Note: the PDK is modified. The flow below ran on ASAP7 with modified .lib files, in which the cells' delays, pin capacitances and power were randomly rescaled. The results are therefore not those of the original ASAP7. The other PDK files (.lef, .gds, wire RC) are unchanged.

[config.mk]
export PLATFORM = asap7
export DESIGN_NAME = fifo_rd_stream_adapter
export DESIGN_NICKNAME = d
export VERILOG_FILES = /design/src/rtl/fifo_pkg.sv /design/src/rtl/fifo_rd_stream_adapter.sv
export SDC_FILE = /design/constraint.sdc
export NUM_CORES = 1
export LEC_CHECK = 0
export ABC_AREA = 1
export BUFFER_PORTS_ARGS = -buffer_cell BUFx2_ASAP7_75t_R
export CORE_MARGIN = 1.2
export CORE_UTILIZATION = 55
export CORNER = TC
export DETAILED_ROUTE_END_ITERATION = 8
export PLACE_DENSITY = 0.77
export SLEW_MARGIN = 20
export SYNTH_ARGS = -nofsm -noshare
export SYNTH_HDL_FRONTEND = slang
export SYNTH_SLANG_ARGS = --single-unit
export TC_NLDM_LIB_FILES = /design/modified/asap7sc7p5t_AO_RVT_TT_nldm_211120.lib /design/modified/asap7sc7p5t_INVBUF_RVT_TT_nldm_220122.lib /design/modified/asap7sc7p5t_OA_RVT_TT_nldm_211120.lib /design/modified/asap7sc7p5t_SIMPLE_RVT_TT_nldm_211120.lib /design/modified/asap7sc7p5t_SEQ_RVT_TT_nldm_220123.lib
[constraint.sdc]
# times in ps, capacitances in fF
create_clock -name rclk -period 440 [get_ports rclk]
set_input_delay 44 -clock rclk [delete_from_list [all_inputs] [get_ports rclk]]
set_output_delay 44 -clock rclk [all_outputs]
set_load 3 [all_outputs]
[src/rtl/fifo_pkg.sv]
// Shared types for the FIFO read-side stream adapter: skid buffer states and depth.
package fifo_pkg;

    typedef enum logic [1:0] {
        EMPTY = 2'd0,
        ONE   = 2'd1,
        TWO   = 2'd2
    } buf_state_e;

    localparam int SKID_DEPTH = 2;

    function automatic logic [1:0] occ_of(input buf_state_e s);
        case (s)
            ONE:     return 2'd1;
            TWO:     return 2'd2;
            default: return 2'd0;
        endcase
    endfunction

endpackage

[src/rtl/fifo_rd_stream_adapter.sv]
// Pops the async FIFO into a registered 2-entry skid buffer driving a valid/ready stream; rempty-fall to m_valid is 1 cycle (rd_lat=0) or 2 (rd_lat=1).
// Back-pressure: at most two words held, popping stops once buffered plus in-flight words reach two; no word is dropped or duplicated.
module fifo_rd_stream_adapter
    import fifo_pkg::*;
#(
    parameter int dw     = 8,
    parameter int rd_lat = 0,
    parameter int cw     = 16
) (
    input  logic          rclk,
    input  logic          rrst_n,
    input  logic          rempty,
    input  logic [dw-1:0] rdata,
    output logic          rinc,
    output logic          m_valid,
    input  logic          m_ready,
    output logic [dw-1:0] m_data,
    output logic [cw-1:0] rd_count
);

    buf_state_e    r_state;
    logic [dw-1:0] r_head;
    logic [dw-1:0] r_tail;
    logic          r_valid;
    logic [cw-1:0] r_count;
    logic          r_inflight;

    logic [1:0]    w_occ;
    logic [2:0]    w_level;
    logic          w_acc;
    logic          w_pop_ok;
    logic          w_cap;

    assign w_occ    = occ_of(r_state);
    assign w_acc    = r_valid & m_ready;
    assign w_level  = {1'b0, w_occ} + {2'b00, r_inflight} - {2'b00, w_acc};
    assign w_pop_ok = ~rempty & (w_level < 3'(SKID_DEPTH));
    // Reset only gates the output; the flops below are held by the async reset anyway.
    assign rinc     = rrst_n & w_pop_ok;

    generate
        if (rd_lat == 0) begin : g_lat0
            assign r_inflight = 1'b0;
            assign w_cap      = w_pop_ok;
        end else begin : g_lat1
            always_ff @(posedge rclk or negedge rrst_n) begin
                if (!rrst_n) begin
                    r_inflight <= 1'b0;
                end else begin
                    r_inflight <= w_pop_ok;
                end
            end
            assign w_cap = r_inflight;
        end
    endgenerate

    always_ff @(posedge rclk or negedge rrst_n) begin
        if (!rrst_n) begin
            r_state <= EMPTY;
            r_head  <= '0;
            r_tail  <= '0;
            r_valid <= 1'b0;
            r_count <= '0;
        end else begin
            if (w_acc) begin
                r_count <= r_count + cw'(1);
            end
            case (r_state)
                EMPTY: begin
                    if (w_cap) begin
                        r_head  <= rdata;
                        r_state <= ONE;
                        r_valid <= 1'b1;
                    end
                end
                ONE: begin
                    if (w_cap && w_acc) begin
                        r_head <= rdata;
                    end else if (w_cap) begin
                        r_tail  <= rdata;
                        r_state <= TWO;
                    end else if (w_acc) begin
                        r_state <= EMPTY;
                        r_valid <= 1'b0;
                    end
                end
                TWO: begin
                    // A capture here only happens alongside an accept (rd_lat=0 refill).
                    if (w_acc) begin
                        r_head <= r_tail;
                        if (w_cap) begin
                            r_tail <= rdata;
                        end else begin
                            r_state <= ONE;
                        end
                    end
                end
                default: begin
                    r_state <= EMPTY;
                    r_valid <= 1'b0;
                end
            endcase
        end
    end

    assign m_valid  = r_valid;
    assign m_data   = r_head;
    assign rd_count = r_count;

    a_no_overflow: assert property (@(posedge rclk) disable iff (!rrst_n)
        w_cap |-> ((w_occ != 2'd2) || w_acc));
    a_stall_stable: assert property (@(posedge rclk) disable iff (!rrst_n)
        (m_valid && !m_ready) |=> (m_valid && $stable(m_data)));
    a_no_pop_empty: assert property (@(posedge rclk) disable iff (!rrst_n)
        rinc |-> !rempty);

endmodule

[asap7_excerpts/config.mk]
# Some lines of asap7/config.mk
# The design's config.mk overrides what is set with ?=.
export DONT_USE_CELLS          = *x1p*_ASAP7* *xp*_ASAP7*
export DONT_USE_CELLS          += SDF* ICG*
export IO_PLACER_H             ?= M4
export IO_PLACER_V             ?= M5
export PLACE_DENSITY ?= 0.60
export MIN_ROUTING_LAYER       ?= M2
export MIN_CLK_ROUTING_LAYER   ?= M4
export MAX_ROUTING_LAYER       ?= M7
[asap7_excerpts/tech.lef]
# Some lines of asap7/lef/asap7_tech_1x_201209.lef
LAYER M2
  TYPE ROUTING ;
  DIRECTION HORIZONTAL ;
  WIDTH 0.018 ;
  PITCH 0.045 0.036 ;
END M2
LAYER M3
  TYPE ROUTING ;
  DIRECTION VERTICAL ;
  PITCH 0.036 ;
  WIDTH 0.018 ;
END M3
LAYER M4
  TYPE ROUTING ;
  DIRECTION HORIZONTAL ;
  PITCH 0.048 ;
  WIDTH 0.024 ;
END M4
LAYER M5
  TYPE ROUTING ;
  DIRECTION VERTICAL ;
  PITCH 0.048 ;
  WIDTH 0.024 ;
END M5
LAYER M6
  TYPE ROUTING ;
  DIRECTION HORIZONTAL ;
  PITCH 0.064 ;
  WIDTH 0.032 ;
END M6
LAYER M7
  TYPE ROUTING ;
  DIRECTION VERTICAL ;
  PITCH 0.064 ;
  WIDTH 0.032 ;
  TYPE ROUTING ;
  DIRECTION VERTICAL ;
END M7
# Some lines of asap7/lef/asap7sc7p5t_28_R_1x_220121a.lef
SITE asap7sc7p5t
  CLASS CORE ;
  SIZE 0.054 BY 0.270 ;
END asap7sc7p5t
[asap7_excerpts/setRC.tcl]
# Some lines of asap7/setRC.tcl
# kohm/um and fF/um, for estimates until the routed wires are extracted.
set_layer_rc -layer M2 -resistance 4.62311E-02 -capacitance 1.84542E-01
set_layer_rc -layer M3 -resistance 3.63251E-02 -capacitance 1.53955E-01
set_layer_rc -layer M4 -resistance 2.03083E-02 -capacitance 1.89434E-01
set_layer_rc -layer M5 -resistance 1.93005E-02 -capacitance 1.71593E-01
set_layer_rc -layer M6 -resistance 1.18619E-02 -capacitance 1.76146E-01
set_layer_rc -layer M7 -resistance 1.25311E-02 -capacitance 1.47030E-01
set_wire_rc -signal -resistance 3.23151E-02 -capacitance 1.73323E-01
set_wire_rc -clock -resistance 5.13971E-02 -capacitance 1.44549E-01
[asap7_excerpts/modified/cells.lib]
/* modified .lib (not the original values) */
/* An excerpt, not the whole library; the values are the modified ones that the flow read. It holds,
   for a selection of cell families, the type with the most total area after synthesis (run 1). It
   also covers part of the worst setup path after layout (run 1). Some of that path's arcs have
   their delay table, with only the index points near the path's slews and loads. Where several
   tables fit an arc's edges, the slowest sets its delay; tables that set no delay on this path are
   left out. Further tables are examples, with their first few index points only. Units and nominal
   conditions, the same in each file, are given once. Everything else is left out. */
/* /design/modified/asap7sc7p5t_AO_RVT_TT_nldm_211120.lib (modified) */
library (asap7sc7p5t_AO_RVT_TT_nldm_211120) {
  delay_model : table_lookup;
  capacitive_load_unit (1,ff);
  leakage_power_unit : "1pW";
  time_unit : "1ps";
  voltage_unit : "1V";
  nom_voltage : 0.7;
  lu_table_template (delay_template_7x7_x1) {
    variable_1 : input_net_transition;
    variable_2 : total_output_net_capacitance;
  }
  power_lut_template (power_template_7x7_x1) {
    variable_1 : input_transition_time;
    variable_2 : total_output_net_capacitance;
  }
  cell (AO21x1_ASAP7_75t_R) {
    area : 0.08748;
    leakage_power () {
      value : 144.386;
    }
    pin (Y) {
      direction : output;
      function : "(A1 * A2) + (B)";
      max_capacitance : 46.08;
      internal_power () {
        related_pin : "B";
        when : "(!A1 * !A2)";
        rise_power (power_template_7x7_x1) {
          index_1 ("5, 10");
          index_2 ("0.72, 1.44, 2.88");
          values ( \
            "0.100061, 0.104075, 0.107361", \
            "0.0959429, 0.0997296, 0.103136" \
          );
        }
      }
    }
    pin (A1) {
      direction : input;
      capacitance : 0.683911;
    }
    pin (A2) {
      direction : input;
      capacitance : 0.701125;
    }
    pin (B) {
      direction : input;
      capacitance : 0.702007;
    }
  }
  cell (AOI21x1_ASAP7_75t_R) {
    area : 0.11664;
    pin (Y) {
      direction : output;
      function : "(!A1 * !B) + (!A2 * !B)";
      max_capacitance : 23.04;
      timing () {
        related_pin : "B";
        timing_sense : negative_unate;
        timing_type : combinational;
        when : "(A1 * !A2)";
        cell_rise (delay_template_7x7_x1) {
          index_1 ("10, 20, 40");
          index_2 ("5.76, 11.52, 23.04");
          values ( \
            "23.4036, 39.9296, 72.8411", \
            "25.7673, 42.337, 75.2143", \
            "30.7141, 47.1738, 80.0761" \
          );
        }
      }
    }
    pin (A1) {
      direction : input;
      capacitance : 1.3684;
    }
    pin (A2) {
      direction : input;
      capacitance : 1.18485;
    }
    pin (B) {
      direction : input;
      capacitance : 1.39528;
    }
  }
}
/* /design/modified/asap7sc7p5t_INVBUF_RVT_TT_nldm_220122.lib (modified) */
library (asap7sc7p5t_INVBUF_RVT_TT_nldm_211120) {
  lu_table_template (delay_template_7x7_x1) {
    variable_1 : input_net_transition;
    variable_2 : total_output_net_capacitance;
  }
  cell (BUFx12f_ASAP7_75t_R) {
    area : 0.26244;
    leakage_power () {
      value : 2152.77;
    }
    pin (Y) {
      direction : output;
      function : "A";
      max_capacitance : 368.64;
    }
    pin (A) {
      direction : input;
      capacitance : 2.9286;
    }
  }
  cell (BUFx2_ASAP7_75t_R) {
    area : 0.0729;
    pin (Y) {
      direction : output;
      function : "A";
      max_capacitance : 92.16;
      timing () {
        related_pin : "A";
        timing_sense : positive_unate;
        timing_type : combinational;
        cell_rise (delay_template_7x7_x1) {
          index_1 ("5, 10, 20, 40");
          index_2 ("2.88, 5.76");
          values ( \
            "19.265, 24.949", \
            "20.8899, 26.678", \
            "23.9841, 29.643", \
            "29.1776, 34.8955" \
          );
        }
      }
    }
    pin (A) {
      direction : input;
      capacitance : 0.667849;
    }
  }
  cell (INVx1_ASAP7_75t_R) {
    area : 0.04374;
    leakage_power () {
      value : 81.3425;
    }
    pin (Y) {
      direction : output;
      function : "!A";
      max_capacitance : 46.08;
    }
    pin (A) {
      direction : input;
      capacitance : 0.737714;
    }
  }
  cell (INVx4_ASAP7_75t_R) {
    area : 0.08748;
    pin (Y) {
      direction : output;
      function : "!A";
      max_capacitance : 184.32;
      timing () {
        related_pin : "A";
        timing_sense : negative_unate;
        timing_type : combinational;
        cell_rise (delay_template_7x7_x1) {
          index_1 ("40, 80, 160");
          index_2 ("5.76, 11.52");
          values ( \
            "24.0457, 33.354", \
            "32.5082, 45.5004", \
            "44.2618, 62.3452" \
          );
        }
      }
    }
    pin (A) {
      direction : input;
      capacitance : 2.78038;
    }
  }
}
/* /design/modified/asap7sc7p5t_OA_RVT_TT_nldm_211120.lib (modified) */
library (asap7sc7p5t_OA_RVT_TT_nldm_211120) {
  lu_table_template (delay_template_7x7_x1) {
    variable_1 : input_net_transition;
    variable_2 : total_output_net_capacitance;
  }
  cell (OAI21x1_ASAP7_75t_R) {
    area : 0.11664;
    leakage_power () {
      value : 191.916;
    }
    pin (Y) {
      direction : output;
      function : "(!A1 * !A2) + (!B)";
      max_capacitance : 46.08;
      timing () {
        related_pin : "A1";
        timing_sense : negative_unate;
        timing_type : combinational;
        cell_rise (delay_template_7x7_x1) {
          index_1 ("5, 10");
          index_2 ("0.72, 1.44");
          values ( \
            "8.47191, 10.8087", \
            "9.71585, 12.0761" \
          );
        }
      }
    }
    pin (A1) {
      direction : input;
      capacitance : 1.1569;
    }
    pin (A2) {
      direction : input;
      capacitance : 0.990597;
    }
    pin (B) {
      direction : input;
      capacitance : 1.30072;
    }
  }
}
/* /design/modified/asap7sc7p5t_SIMPLE_RVT_TT_nldm_211120.lib (modified) */
library (asap7sc7p5t_SIMPLE_RVT_TT_nldm_211120) {
  lu_table_template (delay_template_7x7_x1) {
    variable_1 : input_net_transition;
    variable_2 : total_output_net_capacitance;
  }
  power_lut_template (power_template_7x7_x1) {
    variable_1 : input_transition_time;
    variable_2 : total_output_net_capacitance;
  }
  cell (AND2x2_ASAP7_75t_R) {
    area : 0.08748;
    leakage_power () {
      value : 191.726;
    }
    pin (Y) {
      direction : output;
      function : "(A * B)";
      max_capacitance : 92.16;
      timing () {
        related_pin : "B";
        timing_sense : positive_unate;
        timing_type : combinational;
        cell_rise (delay_template_7x7_x1) {
          index_1 ("40, 80, 160");
          index_2 ("1.44, 2.88");
          values ( \
            "32.396, 36.4656", \
            "39.8771, 43.991", \
            "49.7121, 54.0523" \
          );
        }
      }
    }
    pin (A) {
      direction : input;
      capacitance : 0.560658;
    }
    pin (B) {
      direction : input;
      capacitance : 0.610534;
    }
  }
  cell (NAND2x1_ASAP7_75t_R) {
    area : 0.08748;
    leakage_power () {
      value : 122.256;
    }
    pin (Y) {
      direction : output;
      function : "(!A) + (!B)";
      max_capacitance : 46.08;
      timing () {
        related_pin : "A";
        timing_sense : negative_unate;
        timing_type : combinational;
        cell_rise (delay_template_7x7_x1) {
          index_1 ("5, 10, 20");
          index_2 ("0.72, 1.44");
          values ( \
            "8.71676, 11.2067", \
            "10.1577, 12.7294", \
            "13.2306, 15.7538" \
          );
        }
      }
      internal_power () {
        related_pin : "B";
        rise_power (power_template_7x7_x1) {
          index_1 ("5, 10");
          index_2 ("0.72, 1.44, 2.88");
          values ( \
            "0.205529, 0.213704, 0.220326", \
            "0.197443, 0.203849, 0.211258" \
          );
        }
      }
    }
    pin (A) {
      direction : input;
      capacitance : 0.930772;
    }
    pin (B) {
      direction : input;
      capacitance : 0.930911;
    }
  }
  cell (NOR2x1_ASAP7_75t_R) {
    area : 0.08748;
    leakage_power () {
      value : 142.789;
    }
    pin (Y) {
      direction : output;
      function : "(!A * !B)";
      max_capacitance : 46.08;
    }
    pin (A) {
      direction : input;
      capacitance : 1.00136;
    }
    pin (B) {
      direction : input;
      capacitance : 1.01718;
    }
  }
  cell (NOR2x2_ASAP7_75t_R) {
    area : 0.1458;
    pin (Y) {
      direction : output;
      function : "(!A * !B)";
      max_capacitance : 92.16;
      timing () {
        related_pin : "B";
        timing_sense : negative_unate;
        timing_type : combinational;
        cell_fall (delay_template_7x7_x1) {
          index_1 ("20, 40");
          index_2 ("11.52, 23.04, 46.08");
          values ( \
            "29.1437, 47.7233, 84.7628", \
            "36.2414, 54.7382, 91.7167" \
          );
        }
      }
    }
    pin (A) {
      direction : input;
      capacitance : 1.93079;
    }
    pin (B) {
      direction : input;
      capacitance : 2.05083;
    }
  }
  cell (OR3x1_ASAP7_75t_R) {
    area : 0.08748;
    leakage_power () {
      value : 223.257;
    }
    pin (Y) {
      direction : output;
      function : "(A) + (B) + (C)";
      max_capacitance : 46.08;
      timing () {
        related_pin : "A";
        timing_sense : positive_unate;
        timing_type : combinational;
        cell_rise (delay_template_7x7_x1) {
          index_1 ("5, 10");
          index_2 ("0.72, 1.44, 2.88");
          values ( \
            "8.91415, 10.9645, 14.8611", \
            "10.0369, 12.0834, 15.9861" \
          );
        }
      }
    }
    pin (A) {
      direction : input;
      capacitance : 0.514613;
    }
    pin (B) {
      direction : input;
      capacitance : 0.481164;
    }
    pin (C) {
      direction : input;
      capacitance : 0.481413;
    }
  }
  cell (TIEHIx1_ASAP7_75t_R) {
    area : 0.04374;
    leakage_power () {
      value : 1.31525;
    }
    pin (H) {
      direction : output;
      function : "1";
    }
  }
  cell (XOR2x2_ASAP7_75t_R) {
    area : 0.16038;
    leakage_power () {
      value : 361.335;
    }
    pin (Y) {
      direction : output;
      function : "(A * !B) + (!A * B)";
      max_capacitance : 92.16;
      timing () {
        related_pin : "A";
        timing_sense : positive_unate;
        timing_type : combinational;
        when : "!B";
        cell_rise (delay_template_7x7_x1) {
          index_1 ("5, 10, 20");
          index_2 ("1.44, 2.88, 5.76");
          values ( \
            "26.8769, 31.4351, 39.2471", \
            "28.2844, 32.8394, 40.6513", \
            "30.8941, 35.428, 43.2126" \
          );
        }
      }
    }
    pin (A) {
      direction : input;
      capacitance : 1.05896;
    }
    pin (B) {
      direction : input;
      capacitance : 1.11784;
    }
  }
}
/* /design/modified/asap7sc7p5t_SEQ_RVT_TT_nldm_220123.lib (modified) */
library (asap7sc7p5t_SEQ_RVT_TT_nldm_220123) {
  lu_table_template (delay_template_7x7) {
    variable_1 : input_net_transition;
    variable_2 : total_output_net_capacitance;
  }
  power_lut_template (passive_power_template_7x1) {
    variable_1 : input_transition_time;
  }
  cell (DFFASRHQNx1_ASAP7_75t_R) {
    area : 0.37908;
    leakage_power () {
      value : 556.911;
    }
    pin (QN) {
      direction : output;
      function : "IQN";
      max_capacitance : 46.08;
      timing () {
        related_pin : "CLK";
        timing_sense : non_unate;
        timing_type : rising_edge;
        cell_fall (delay_template_7x7) {
          index_1 ("20, 40, 80");
          index_2 ("2.88, 5.76");
          values ( \
            "85.3213, 101.17", \
            "92.0092, 107.863", \
            "101.71, 117.568" \
          );
        }
      }
    }
    pin (CLK) {
      direction : input;
      capacitance : 0.495302;
      internal_power () {
        when : "(!D * !RESETN * !SETN * !QN)";
        rise_power (passive_power_template_7x1) {
          index_1 ("5, 10, 20");
          values ( \
            "0.261674, 0.258826, 0.254043" \
          );
        }
      }
    }
    pin (D) {
      direction : input;
      capacitance : 0.600997;
    }
    pin (RESETN) {
      direction : input;
      capacitance : 0.791575;
    }
    pin (SETN) {
      direction : input;
      capacitance : 1.15501;
    }
    ff (IQN,IQNN) {
      clear : "!SETN";
      clocked_on : "CLK";
      next_state : "!D";
      preset : "!RESETN";
    }
  }
}
Results with the modified .lib:
---- Word-level counts from Yosys, hierarchy flattened ----
Cells that the tools add are included.
operators by class
  add/sub/neg operators ................... 2
  order comparisons ....................... 1
  eq/ne operators ......................... 10
  mux-type cells .......................... 21
  bitwise gates (word level) .............. 5
  reductions and logical operators ........ 8
operators by type and width
  operator                                                     count
  2-to-1 mux 8 bit                                             6
  case mux 8 bit (3 select lines)                              1
  adder 16 x 1 -> 16 bit (second input constant)               1
  case mux 8 bit (2 select lines)                              1
  inequality test 2 bit (second input constant)                7
  2-to-1 mux 2 bit                                             6
  AND reduction 5 bit                                          2
  case mux 2 bit (3 select lines)                              1
  2-to-1 mux 1 bit                                             4
  case mux 2 bit (2 select lines)                              1
  AND reduction 4 bit                                          1
  bitwise AND 1 bit                                            3
  less-than comparator 3 x 2 -> 1 bit (second input constant)  1
  inequality test 3 bit (second input constant)                1
  case mux 1 bit (3 select lines)                              1
  AND reduction 3 bit                                          1
  nonzero test 3 bit                                           1
  subtractor 2 x 1 -> 3 bit                                    1
  equality test 2 x 1 -> 1 bit (second input constant)         1
  equality test 2 bit (second input constant)                  1
  logical NOT 2 bit                                            1
  inverter 1 bit                                               2
  nonzero test 2 bit                                           1
  logical AND 1 bit                                            1
storage, ports and cells
  flip-flop bits (word level) ............. 35
  bits of input ports ..................... 12
  output and inout bits ................... 26
  logic and storage cells ................. 52

---- Logic depth before layout (Yosys ltp) ----
Gate-level depths: netlist (run 1).
  depth in word-level cells ............... 8
  mapped depth ............................ 9

---- Least setup slack after synthesis (run 1) ----
No wires, ideal clock.
  path kind ............................... reg-to-output
  start point ............................. register r_valid (netlist: m_valid)
  end point ............................... output rinc
  data arrival time ....................... 246.8 ps
  required time ........................... 396.0 ps
  path slack .............................. 149.2 ps
  stages on the path, launching flop included .. 7
  path buffers ............................ 1
  path through ............................ DFFASRHQNx1 > INVx3 > NAND2x2 > BUFx3 > AO21x1 > AOI21x1 > AND2x2
between the ends
  cells in the longest elaborated chain, start to end .. 5
RTL lines
  element                              line                          RTL
  start: declaration                   fifo_rd_stream_adapter.sv:24  logic r_valid;
  start signal: assignment             fifo_rd_stream_adapter.sv:62  r_valid <= 1'b0;
  start signal: assignment             fifo_rd_stream_adapter.sv:73  r_valid <= 1'b1;
  start signal: assignment             fifo_rd_stream_adapter.sv:84  r_valid <= 1'b0;
  bitwise AND 1 bit                    fifo_rd_stream_adapter.sv:35  assign w_acc = r_valid & m_ready;
  subtractor 2 x 1 -> 3 bit            fifo_rd_stream_adapter.sv:36  assign w_level = {1'b0, w_occ} + {2'b00, r_inflight} - {2'b00, w_acc};
  less-than comparator 3 x 2 -> 1 bit  fifo_rd_stream_adapter.sv:37  assign w_pop_ok = ~rempty & (w_level < 3'(SKID_DEPTH));
  bitwise AND 1 bit                    fifo_rd_stream_adapter.sv:37
  bitwise AND 1 bit                    fifo_rd_stream_adapter.sv:39  assign rinc = rrst_n & w_pop_ok;
  end: declaration                     fifo_rd_stream_adapter.sv:14  output logic rinc,
Every way passes these cells.

---- Final worst setup path (run 1) ----
  start point ............................. register r_state[0]
  end point ............................... output rinc
between the ends
  cells in the longest elaborated chain, start to end .. 6
  elaborated cells on any way between the ends .. 7
  classes of those cells .................. 1 x add/sub; 1 x order compare; 2 x eq/ne; 1 x mux; 2 x bitwise
RTL lines
  element                                                                     line                          RTL
  start: declaration                                                          fifo_rd_stream_adapter.sv:21  buf_state_e r_state;
  start signal: assignment                                                    fifo_rd_stream_adapter.sv:59  r_state <= EMPTY;
  start signal: assignment                                                    fifo_rd_stream_adapter.sv:72  r_state <= ONE;
  start signal: assignment                                                    fifo_rd_stream_adapter.sv:81  r_state <= TWO;
  equality test 2 bit / equality test 2 x 1 -> 1 bit (equally long branches)  fifo_pkg.sv:13                case (s)
  case mux 2 bit (2 select lines) (*)                                         fifo_pkg.sv:13
  subtractor 2 x 1 -> 3 bit (*)                                               fifo_rd_stream_adapter.sv:36
  less-than comparator 3 x 2 -> 1 bit (*)                                     fifo_rd_stream_adapter.sv:37
  bitwise AND 1 bit (*)                                                       fifo_rd_stream_adapter.sv:37
  bitwise AND 1 bit (*)                                                       fifo_rd_stream_adapter.sv:39
Mark *: on every way between the ends. The rest lies on a longest branch, timed or not.

---- Use of the excerpt's cells after synthesis (run 1) ----
cells by type
  library cell      count  area of all instances (µm²)
  DFFASRHQNx1       35     13.268
  AO21x1            24     2.100
  NAND2x1           24     2.100
  OR3x1             24     2.100
  XOR2x2            10     1.604
  OAI21x1           13     1.516
  INVx1             34     1.487
  NOR2x1            17     1.487
  AOI21x1           4      0.467
  BUFx12f           1      0.262
  INVx4             3      0.262
  BUFx2             3      0.219
  AND2x2            2      0.175
  NOR2x2            1      0.146
  TIEHIx1           1      0.044
  other types (13)  30     3.310
  all cells         226    30.545

---- Cell delays on the worst setup path of the routed design (run 1) ----
Extracted parasitics: loads include the wires, and delays are computed at the effective capacitance, not at the whole load.
launch
  path kind ............................... reg-to-output
  clock arrival at the launching flip-flop .. 50.5 ps
arc by arc
  library cell  timing arc  edges         wire delay to the input (ps)  input slew (ps)  fanout  output load (fF)  arc delay (ps)  output arrival (ps)
  DFFASRHQNx1   CLK -> QN   rise -> fall  0.0                           31.0             3       4.86              99.6            150.1
  INVx4         A -> Y      fall -> rise  0.6                           63.5             5       5.78              28.9            179.6
  NOR2x2        B -> Y      rise -> fall  0.3                           33.9             18      17.88             42.8            222.8
  AO21x1        A1 -> Y     fall -> fall  2.9                           78.8             2       2.21              32.0            257.7
  AOI21x1       B -> Y      fall -> rise  0.1                           15.9             9       7.83              30.3            288.1
  AND2x2        B -> Y      rise -> rise  1.1                           57.3             1       0.68              33.5            322.8
  BUFx2         A -> Y      rise -> rise  0.0                           13.4             1       3.13              22.3            345.1
at the end point
  data arrival time ....................... 345.4 ps
  required time ........................... 396.0 ps
  path slack .............................. 50.6 ps

Results with the modified .lib:
==> impl_metrics.py, run 1 <==
metrics = {
    "status": {
        "status": "completed",
    },
    "route": {
        "drt_iter0_drc": 34,
        "antenna_left": 0,
        "routedWlPerCell_um": 1.412,
        "first_pass_iters": 2,
        "wirelength_um": 500,
        "vias_per_cell": 5.958,
        "drc": 0,
        "via_count": 2109,
    },
    "min_path": {
        "hold_path.class": "in2async",
    },
    "final_layout": {
        "stdcell_area_sq_um": 36.25,
        "layout-drive-gt1-share_pct": 26.00,
        "area_growth_pct": 18.66,
        "final_util_pct": 67.21,
        "finalNonFillerCells": 354,
        "insertedDiodeCount": 0,
        "num-nets-final": 312,
    },
    "logic_synthesis": {
        "synthAdderAreaFrac_pct": 0,
        "yosys.cell_types.count": 28,
        "synthFlopType": "DFFASRHQNx1",
        "synth_commonest_cells": "DFFASRHQNx1 (35), INVx1 (34), AO21x1 (24), NAND2x1 (24), OR3x1 (24)",
        "synth_top_area_cell": "DFFASRHQNx1",
        "synth_compound_area_share_pct": 15.32,
        "syn_inst": 226,
        "yosysMostFrequentCell": "DFFASRHQNx1",
        "synthArstFlopShare_pct": 100.0,
        "yosysWarnings": 1,
        "synth_area_leaders": "DFFASRHQNx1 (43%), AO21x1 (6.9%), NAND2x1 (6.9%)",
        "ys_seq_elements": 35,
        "ys_seq_area_share_pct": 43.44,
        "synth_xor_area_share_pct": 5.251,
        "synth.cell_area_sq_um": 30.55,
        "synth_comb_area_leader": "simple AND/OR/NAND/NOR gates",
        "synthSimpleGateAreaFrac_pct": 27.16,
        "synth_top_area_share_pct": 43.44,
        "avgSynthCellArea_sq_um": 0.1352,
    },
    "place": {
        "place_congestion": 0.5494,
        "dp_hpwl_um": 377.5,
        "dp.cells": 345,
        "portBuffers": 37,
        "dpl-instance-area_sq_um": 35.59,
    },
    "cts": {
        "cts_tree": "done",
        "insertion_delay_ps": 51,
        "htreeDepth": 2,
        "clockRootBuffer": "BUFx2",
        "cts_buffer_depth": 2,
        "clk_pin_slew_ps": 33,
        "numCtsBuffers": 5,
        "cts.sinks": 35,
        "cts.repair.resized": 0,
    },
    "critical_path": {
        "worst-path-buf-inv": 2,
        "max_stage_delay_ps": 100,
        "r2r_slack_ps": 108,
        "critPathMaxFanout": 18,
        "worst_path_max_delay_cell": "DFFASRHQNx1",
        "crit_family": "flip-flops",
        "crit_arrival_ps": 345,
        "cp.required_ps": 396,
        "end_kind": "output pin",
        "critPathKind": "reg2out",
        "path_cells": "INVx4, NOR2x2, AO21x1, AOI21x1, AND2x2, BUFx2",
        "worstSetupStartpointType": "register",
    },
    "sta": {
        "max_freq_ghz": 2.568,
        "timing.final.crit_share_pct": 88.50,
        "setup_tns_ps": 0,
        "worst_slew_pin_slew_ps": 159.4,
        "setup_viol": 0,
        "timing.slew.headroom_pct": 50.20,
        "final_hold_viol_count": 0,
        "slew_violations": 0,
        "min_period_ps": 389.4,
        "rsz0062_at_grt": "no",
        "skew_ps": 5.486,
        "whs_ps": 6.077,
    },
    "die": {
        "io_pins": 38,
        "row_count": 27,
        "die_h_um": 9.852,
        "coreArea_sq_um": 53.93,
        "dieArea_sq_um": 97.06,
        "start_util_pct": 56.64,
        "die_x_um": 9.852,
    },
    "global_route": {
        "grt_max_degree": 37,
        "grtUsageTotal_pct": 6.532,
        "grt_pass1_wl_um": 840,
        "gr-total-overflow": 0,
        "grt_pass1_vias": 1886,
    },
    "power_and_ir_drop": {
        "p_leak_nw": 44.04,
        "vdd_drop_max_mv": 3.086,
        "powerDensity_nw_per_um2": 13570,
    },
    "job": {
        "cap_violations": 0,
    },
}
what timing repair did:
action                                 CTS  global route
setup buffers                            0             0
endpoints found under the hold margin    2             0
hold buffers                             2             0
worst paths after layout:
check,depth (start not counted),endpoint,from
setup reg to reg,7,m_data[7],r_state[0]
hold reg to reg,2,m_data[5],r_tail[5]
min in group rclk,3,rd_count[6],m_ready
setup / recovery,6,rinc,r_state[0]
hold / removal,1,m_data[4],rrst_n
max in group asynchronous,1,r_state[0],rrst_n
sequential cells by signal, summed over array words and instances, names as in the netlist:
signal    flops
m_valid       1
rd_count     16
m_data        8
r_tail        8
r_state       2
cell families after synthesis:
group / after synthesis
compound gates: 46
buf+inv: 46
xor+xnor: 10
simple gates: 88
flops: 35
other cells: 1
area by class of cell:
type                    instances  area, sq um
clock buffers                   6       0.4374
repair buffers                 39        2.843
multi-input cells             144        14.58
well taps                      54        1.575
flip-flops and latches         35        13.27
tie cells                      35        1.531
clock inverters                 1      0.07290
inverters                      40        1.939
fillers                       325        17.69
where the power goes:
part / internal, mW / switching (mW) / total [mW]
clock: 0.0162 / 0.0332 / 0.0493
combinational: 0.113 / 0.152 / 0.265
sequential: 0.136 / 0.0413 / 0.177
total: 0.265 / 0.227 / 0.492
layout by cell type (no fill, tap or decap), types with 3 or more instances in the layout:
master | Yosys | routed
BUFx2 | 3 | 45
OR3x1 | 24 | 24
NOR2x1 | 17 | 17
DFFASRHQNx1 | 35 | 35
TIEHIx1 | 1 | 35
NAND2x2 | 6 | 6
INVx1 | 34 | 34
OR2x2 | 4 | 4
INVx4 | 3 | 3
AOI21x1 | 4 | 4
AO21x1 | 24 | 24
OR4x1 | 8 | 8
OAI21x1 | 13 | 13
NAND2x1 | 24 | 24
XOR2x2 | 10 | 10
metrics by stage:
step                power, mW  setup WS (ps)
finish                 0.4918          50.61
global placement       0.4434          115.7
detailed placement     0.4461          110.7
global route           0.5120          40.50
CTS                    0.4940          50.95
floorplan              0.4153          149.2
routing by layer:
metal	wire length, um	GRT usage (%)	up-vias
M3	229	11.56	106
M4	35	1.945	30
M1	-	-	832
M7	0	0	-
M6	0	0	0
M2	210	15.84	1141
M5	25	2.839	0
Note: power is estimated with default switching activity, not from simulation.
==> inputs of run 2 (changes only) <==
--- a/config.mk
+++ b/config.mk
@@ -6,12 +6,13 @@
 export NUM_CORES = 1
 export LEC_CHECK = 0
 export ABC_AREA = 1
-export BUFFER_PORTS_ARGS = -buffer_cell BUFx2_ASAP7_75t_R
-export CORE_MARGIN = 1.2
+export CORE_MARGIN = 1
 export CORE_UTILIZATION = 55
 export CORNER = TC
 export DETAILED_ROUTE_END_ITERATION = 8
-export PLACE_DENSITY = 0.77
+export DONT_BUFFER_PORTS = 1
+export GPL_TIMING_DRIVEN = 0
+export PLACE_DENSITY = 0.71
 export SLEW_MARGIN = 20
 export SYNTH_ARGS = -nofsm -noshare
 export SYNTH_HDL_FRONTEND = slang
Results with the modified .lib:
==> impl_metrics.py, run 2 (synthesis results as in run 1) <==
metrics = {
    "die": {
        "dieArea_sq_um": 89.34,
        "coreArea_sq_um": 53.93,
        "start_util_pct": 56.64,
        "row_count": 27,
        "die_h_um": 9.452,
        "io_pins": 38,
        "die_x_um": 9.452,
    },
    "cts": {
        "cts_buffer_depth": 2,
        "cts_hold_buffers": 12,
        "numCtsBuffers": 5,
        "cts_tree": "done",
        "cts.repair.resized": 0,
        "clockRootBuffer": "BUFx2",
        "htreeDepth": 2,
        "cts.sinks": 35,
        "cts_setup_buffers": 0,
        "clk_pin_slew_ps": 33,
        "insertion_delay_ps": 51,
    },
    "global_route": {
        "grt_pass1_vias": 1850,
        "grtUsageTotal_pct": 7.265,
        "grt_pass1_wl_um": 825,
        "grt_max_degree": 36,
        "gr-total-overflow": 0,
    },
    "sta": {
        "setup_tns_ps": 0,
        "max_freq_ghz": 2.690,
        "rsz0062_at_grt": "no",
        "slew_violations": 0,
        "timing.final.crit_share_pct": 84.50,
        "skew_ps": 5.196,
        "setup_viol": 0,
        "worst_slew_pin_slew_ps": 152.5,
        "timing.slew.headroom_pct": 52.34,
        "min_period_ps": 371.8,
        "final_hold_viol_count": 0,
        "setup_ws_ps": 68.22,
    },
    "final_layout": {
        "largest_reg_flops": 16,
        "nFillCells": 329,
        "insertedDiodeCount": 0,
        "multi_input_area_sq_um": 14.58,
        "num-nets-final": 294,
        "stdcell_area_sq_um": 35.36,
        "final_util_pct": 65.56,
        "layout_common_cells": "DFFASRHQNx1 (35), TIEHIx1 (35), INVx1 (34)",
        "layout-drive-gt1-share_pct": 21.55,
        "area_growth_pct": 15.75,
        "ff_latch_area_sq_um": 13.27,
    },
    "place": {
        "dp_hpwl_um": 362.7,
        "place_ws_ps": 131.8,
        "portBuffers": 0,
        "dpl-instance-area_sq_um": 33.61,
        "place_congestion": 0.5104,
    },
    "critical_path": {
        "cp.required_ps": 396,
        "r2r_slack_ps": 147,
        "worst_path_max_delay_cell": "DFFASRHQNx1",
        "r2r_start": "m_valid",
        "worst-path-buf-inv": 3,
        "reg2reg_to": "rd_count[12]",
        "crit_arrival_ps": 328,
        "cp-startpoint": "m_valid",
        "end_kind": "output pin",
        "path_cells": "INVx3, NAND2x2, BUFx3, INVx2, AOI21x1, AND2x2",
        "critPathMaxFanout": 10,
        "crit_family": "flip-flops",
        "worstSetupStartpointType": "register",
        "max_stage_delay_ps": 97,
        "ff2ff_path_depth": 6,
        "critPathKind": "reg2out",
    },
    "min_path": {
        "min_to": "r_state[0]",
        "hp-start": "rempty",
        "hold_path.class": "in2reg",
        "hold_depth": 4,
    },
    "route": {
        "vias_per_cell": 5.869,
        "routedWlPerCell_um": 1.490,
        "drt_iter0_drc": 12,
        "antenna_left": 0,
        "drc": 0,
        "via_count": 1978,
        "wirelength_um": 502,
        "first_pass_iters": 3,
    },
    "power_and_ir_drop": {
        "vdd_drop_max_mv": 3.309,
        "powerDensity_nw_per_um2": 14000,
        "p_leak_nw": 41.46,
    },
    "status": {
        "status": "completed",
    },
    "job": {
        "cap_violations": 0,
    },
}
==> run 2: cell types whose count changed in the layout (fill, tap and decap cells not counted) <==
cell	previous run	this run
BUFx3	0	1
BUFx2	45	25
BUFx12f	0	1
INVx3	2	1
BUFx6f	0	2
==> run 2: power by group <==
part	switching [mW]	leakage, nW	internal (mW)	total [mW]
Clock	0.0330	1.79	0.0234	0.0565
Combinational	0.154	27.9	0.111	0.265
Sequential	0.0373	11.8	0.136	0.173
Total	0.225	41.5	0.270	0.495
==> run 2: cell type report <==
cell class | instances | share of cell area [%]
Multi-Input combinational cell | 144 | 41.24
Sequential cell | 35 | 37.53
Inverter | 40 | 5.485
Tap cell | 54 | 4.454
Tie cell | 35 | 4.330
Timing Repair Buffer | 15 | 3.093
Buffer | 6 | 2.021
Clock buffer | 8 | 1.856
==> run 2: metal layers <==
metal  wire length [um]  global-route usage (%)
M7                    0                       0
M6                    0                       0
M5                   23                   2.658
M4                   47                   2.868
M3                  234                   13.98
M2                  196                   16.17
==> run 2: stage by stage <==
stage / total power, mW / std cells / hold slack, ps
2_1_floorplan: 0.4153 / 260 / 19.03
3_3_place_gp: 0.4341 / 314 / 19.55
3_5_place_dp: 0.4362 / 314 / 19.50
4_1_cts: 0.4966 / 334 / 0.2830
5_1_grt: 0.5146 / 337 / 2.224
6_report: 0.4948 / 337 / 4.658
==> run 2: worst max path at each step <==
stage	slack [ps]	to	cells past startpoint
detailed placement	132	rinc	6
finish	68	rinc	6
global route	52	rinc	6
CTS	67	rinc	6
global placement	131	rinc	6
floorplan	149	rinc	6
==> run 2: worst register-to-register path, delay by kind of cell (launching register included) <==
kind / cells / stage delay [ps]
XOR/XNOR: 1 / 41
buffers and inverters: 2 / 65
flip-flops: 1 / 100
AND/OR/NAND/NOR: 3 / 67
==> inputs of run 3 (changes only) <==
--- a/config.mk
+++ b/config.mk
@@ -12,7 +12,7 @@
 export DETAILED_ROUTE_END_ITERATION = 8
 export DONT_BUFFER_PORTS = 1
 export GPL_TIMING_DRIVEN = 0
-export PLACE_DENSITY = 0.71
+export PLACE_DENSITY = 0.74
 export SLEW_MARGIN = 20
 export SYNTH_ARGS = -nofsm -noshare
 export SYNTH_HDL_FRONTEND = slang
==> constraint.sdc (replaced) <==
# times in ps, capacitances in fF
create_clock -name rclk -period 330 [get_ports rclk]
set_input_delay 33 -clock rclk [delete_from_list [all_inputs] [get_ports rclk]]
set_output_delay 33 -clock rclk [all_outputs]
set_load 3 [all_outputs]
Results with the modified .lib:
==> impl_metrics.py, run 3 (synthesis results as in run 1) <==
metrics = {
    "route": {
        "first_pass_iters": 4,
        "drt_iter0_drc": 21,
        "drc": 0,
        "antenna_left": 0,
        "via_count": 2110,
        "wirelength_um": 509,
        "routedWlPerCell_um": 1.475,
        "vias_per_cell": 6.116,
    },
    "cts": {
        "clockRootBuffer": "BUFx2",
        "insertion_delay_ps": 50,
        "numCtsBuffers": 5,
        "htreeDepth": 2,
        "clk_pin_slew_ps": 30,
        "cts_tree": "done",
        "cts_buffer_depth": 2,
        "cts.sinks": 35,
    },
    "job": {
        "cap_violations": 0,
    },
    "critical_path": {
        "crit_arrival_ps": 283,
        "cp-startpoint": "r_state[0]",
        "reg2reg_to": "r_tail[6]",
        "critPathKind": "reg2out",
        "critPathMaxFanout": 3,
        "worstSetupStartpointType": "register",
        "r2r_start": "m_valid",
        "cp-endpoint": "rinc",
        "r2r_slack_ps": 37,
        "ff2ff_path_depth": 8,
        "end_kind": "output pin",
        "cp.required_ps": 297,
    },
    "global_route": {
        "grtUsageTotal_pct": 7.421,
        "grt_pass1_vias": 2010,
        "grt_max_degree": 36,
        "gr-total-overflow": 0,
        "grt_util_m4_pct": 2.636,
        "grt_util_m2_pct": 16.26,
        "grt.busiest_layer": "M2",
        "grt_pass1_wl_um": 848,
        "m3_usage_pct": 15.19,
    },
    "final_layout": {
        "insertedDiodeCount": 0,
        "layout_common_cells": "DFFASRHQNx1 (35), TIEHIx1 (35), INVx1 (34)",
        "nFillCells": 323,
        "num-nets-final": 302,
        "area_growth_pct": 17.85,
        "layout-drive-gt1-share_pct": 23.71,
        "largest_reg_flops": 16,
    },
    "sta": {
        "skew_ps": 4.988,
        "setup_ws_ps": 13.74,
        "setup_viol": 0,
        "min_period_ps": 316.3,
        "worst_slew_pin_slew_ps": 148.8,
        "timing.final.crit_share_pct": 95.84,
        "rsz0062_at_grt": "no",
        "timing.slew.headroom_pct": 53.51,
        "setup_tns_ps": 0,
        "final_hold_viol_count": 0,
        "max_freq_ghz": 3.162,
        "slew_violations": 0,
    },
    "status": {
        "status": "completed",
    },
    "die": {
        "die_h_um": 9.452,
        "coreArea_sq_um": 53.93,
        "dieArea_sq_um": 89.34,
        "io_pins": 38,
        "row_count": 27,
        "die_x_um": 9.452,
        "start_util_pct": 56.64,
    },
    "power_and_ir_drop": {
        "clkPwrFrac_pct": 11.2,
        "vdd_drop_max_mv": 5.278,
        "p_comb_share_pct": 55.0,
        "p_sw_share_pct": 45.14,
        "pwr-share-seq_pct": 33.8,
        "switchingPower_uw": 304.2,
        "p_int_uw": 369.6,
        "powerDensity_nw_per_um2": 18720,
        "p_leak_nw": 43.37,
    },
    "place": {
        "place_congestion": 0.5175,
        "dp_hpwl_um": 365.2,
        "portBuffers": 0,
        "place_ws_ps": 32.86,
    },
    "min_path": {
        "hold_depth": 4,
        "hold_path.class": "in2reg",
    },
}
[run 3: cell count changes in the layout (fill, tap and decap cells not counted), sizes merged]
cell  change
BUF       +8
[run 3: metal layers]
| metal | wire length (um) | up-vias |
|---|---|---|
| M1 | - | 813 |
| M2 | 191 | 1144 |
| M3 | 248 | 126 |
| M4 | 51 | 27 |
| M5 | 18 | 0 |
| M6 | 0 | 0 |
| M7 | 0 | - |
[run 3: how the worst min path moves through the flow]
stage	start	endpoint	slack, ps
final	rdata[7]	r_tail[7]	0.6
after global routing	m_ready	r_state[0]	0.3
after CTS	rdata[7]	r_tail[7]	0.1
after detailed placement	rrst_n	m_data[4]	8
after global placement	rrst_n	m_data[4]	9
after floorplan	rrst_n	m_data[0]	8
[run 3: per-stage QoR]
stage	instances	power [mW]	utilization [%]	instance area, sq um	hold WS, ps
floorplan	260	0.5537	-	32.03	8.028
global placement	314	0.5786	62.31	33.61	8.518
detailed placement	314	0.5817	62.31	33.61	8.484
CTS	345	0.6761	66.75	36.00	0.1138
global route	345	0.6973	66.75	36.00	0.2873
finish	345	0.6739	66.75	36.00	0.6039
[run 3: layout make-up]
cell class | count | area, sq um | share of cell area, %
Multi-Input combinational cell | 144 | 14.58 | 40.50
Sequential cell | 35 | 13.27 | 36.86
Inverter | 40 | 1.954 | 5.427
Timing Repair Buffer | 24 | 1.808 | 5.022
Tap cell | 54 | 1.575 | 4.374
Tie cell | 35 | 1.531 | 4.253
Clock buffer | 8 | 0.6561 | 1.823
Buffer | 5 | 0.6269 | 1.742
[run 3: power groups by stage]
stage	clock network, mW	logic, mW	registers (mW)
after floorplan	0	0.324	0.230
after global placement	0	0.345	0.234
after detailed placement	0	0.347	0.235
after CTS	0.0755	0.373	0.228
after global routing	0.0780	0.388	0.231
final	0.0752	0.371	0.228
[run 3: worst max-delay path, cell delays in order (launching register included)]
cell and delay (ps):
DFFASRHQNx1 93, BUFx3 30, NAND2x1 19, NAND2x1 16, INVx1 28, AOI21x1 16
AND2x2 30
[run 3: timing repair]
item / 4_1_cts / 5_1_grt
setup buffers: 4 / 0
endpoints found under the hold margin: 55 / 1
hold buffers: 19 / 1
gates cloned: 0 / 0
setup endpoints to repair: 1 / 1
resized for setup: 0 / 1
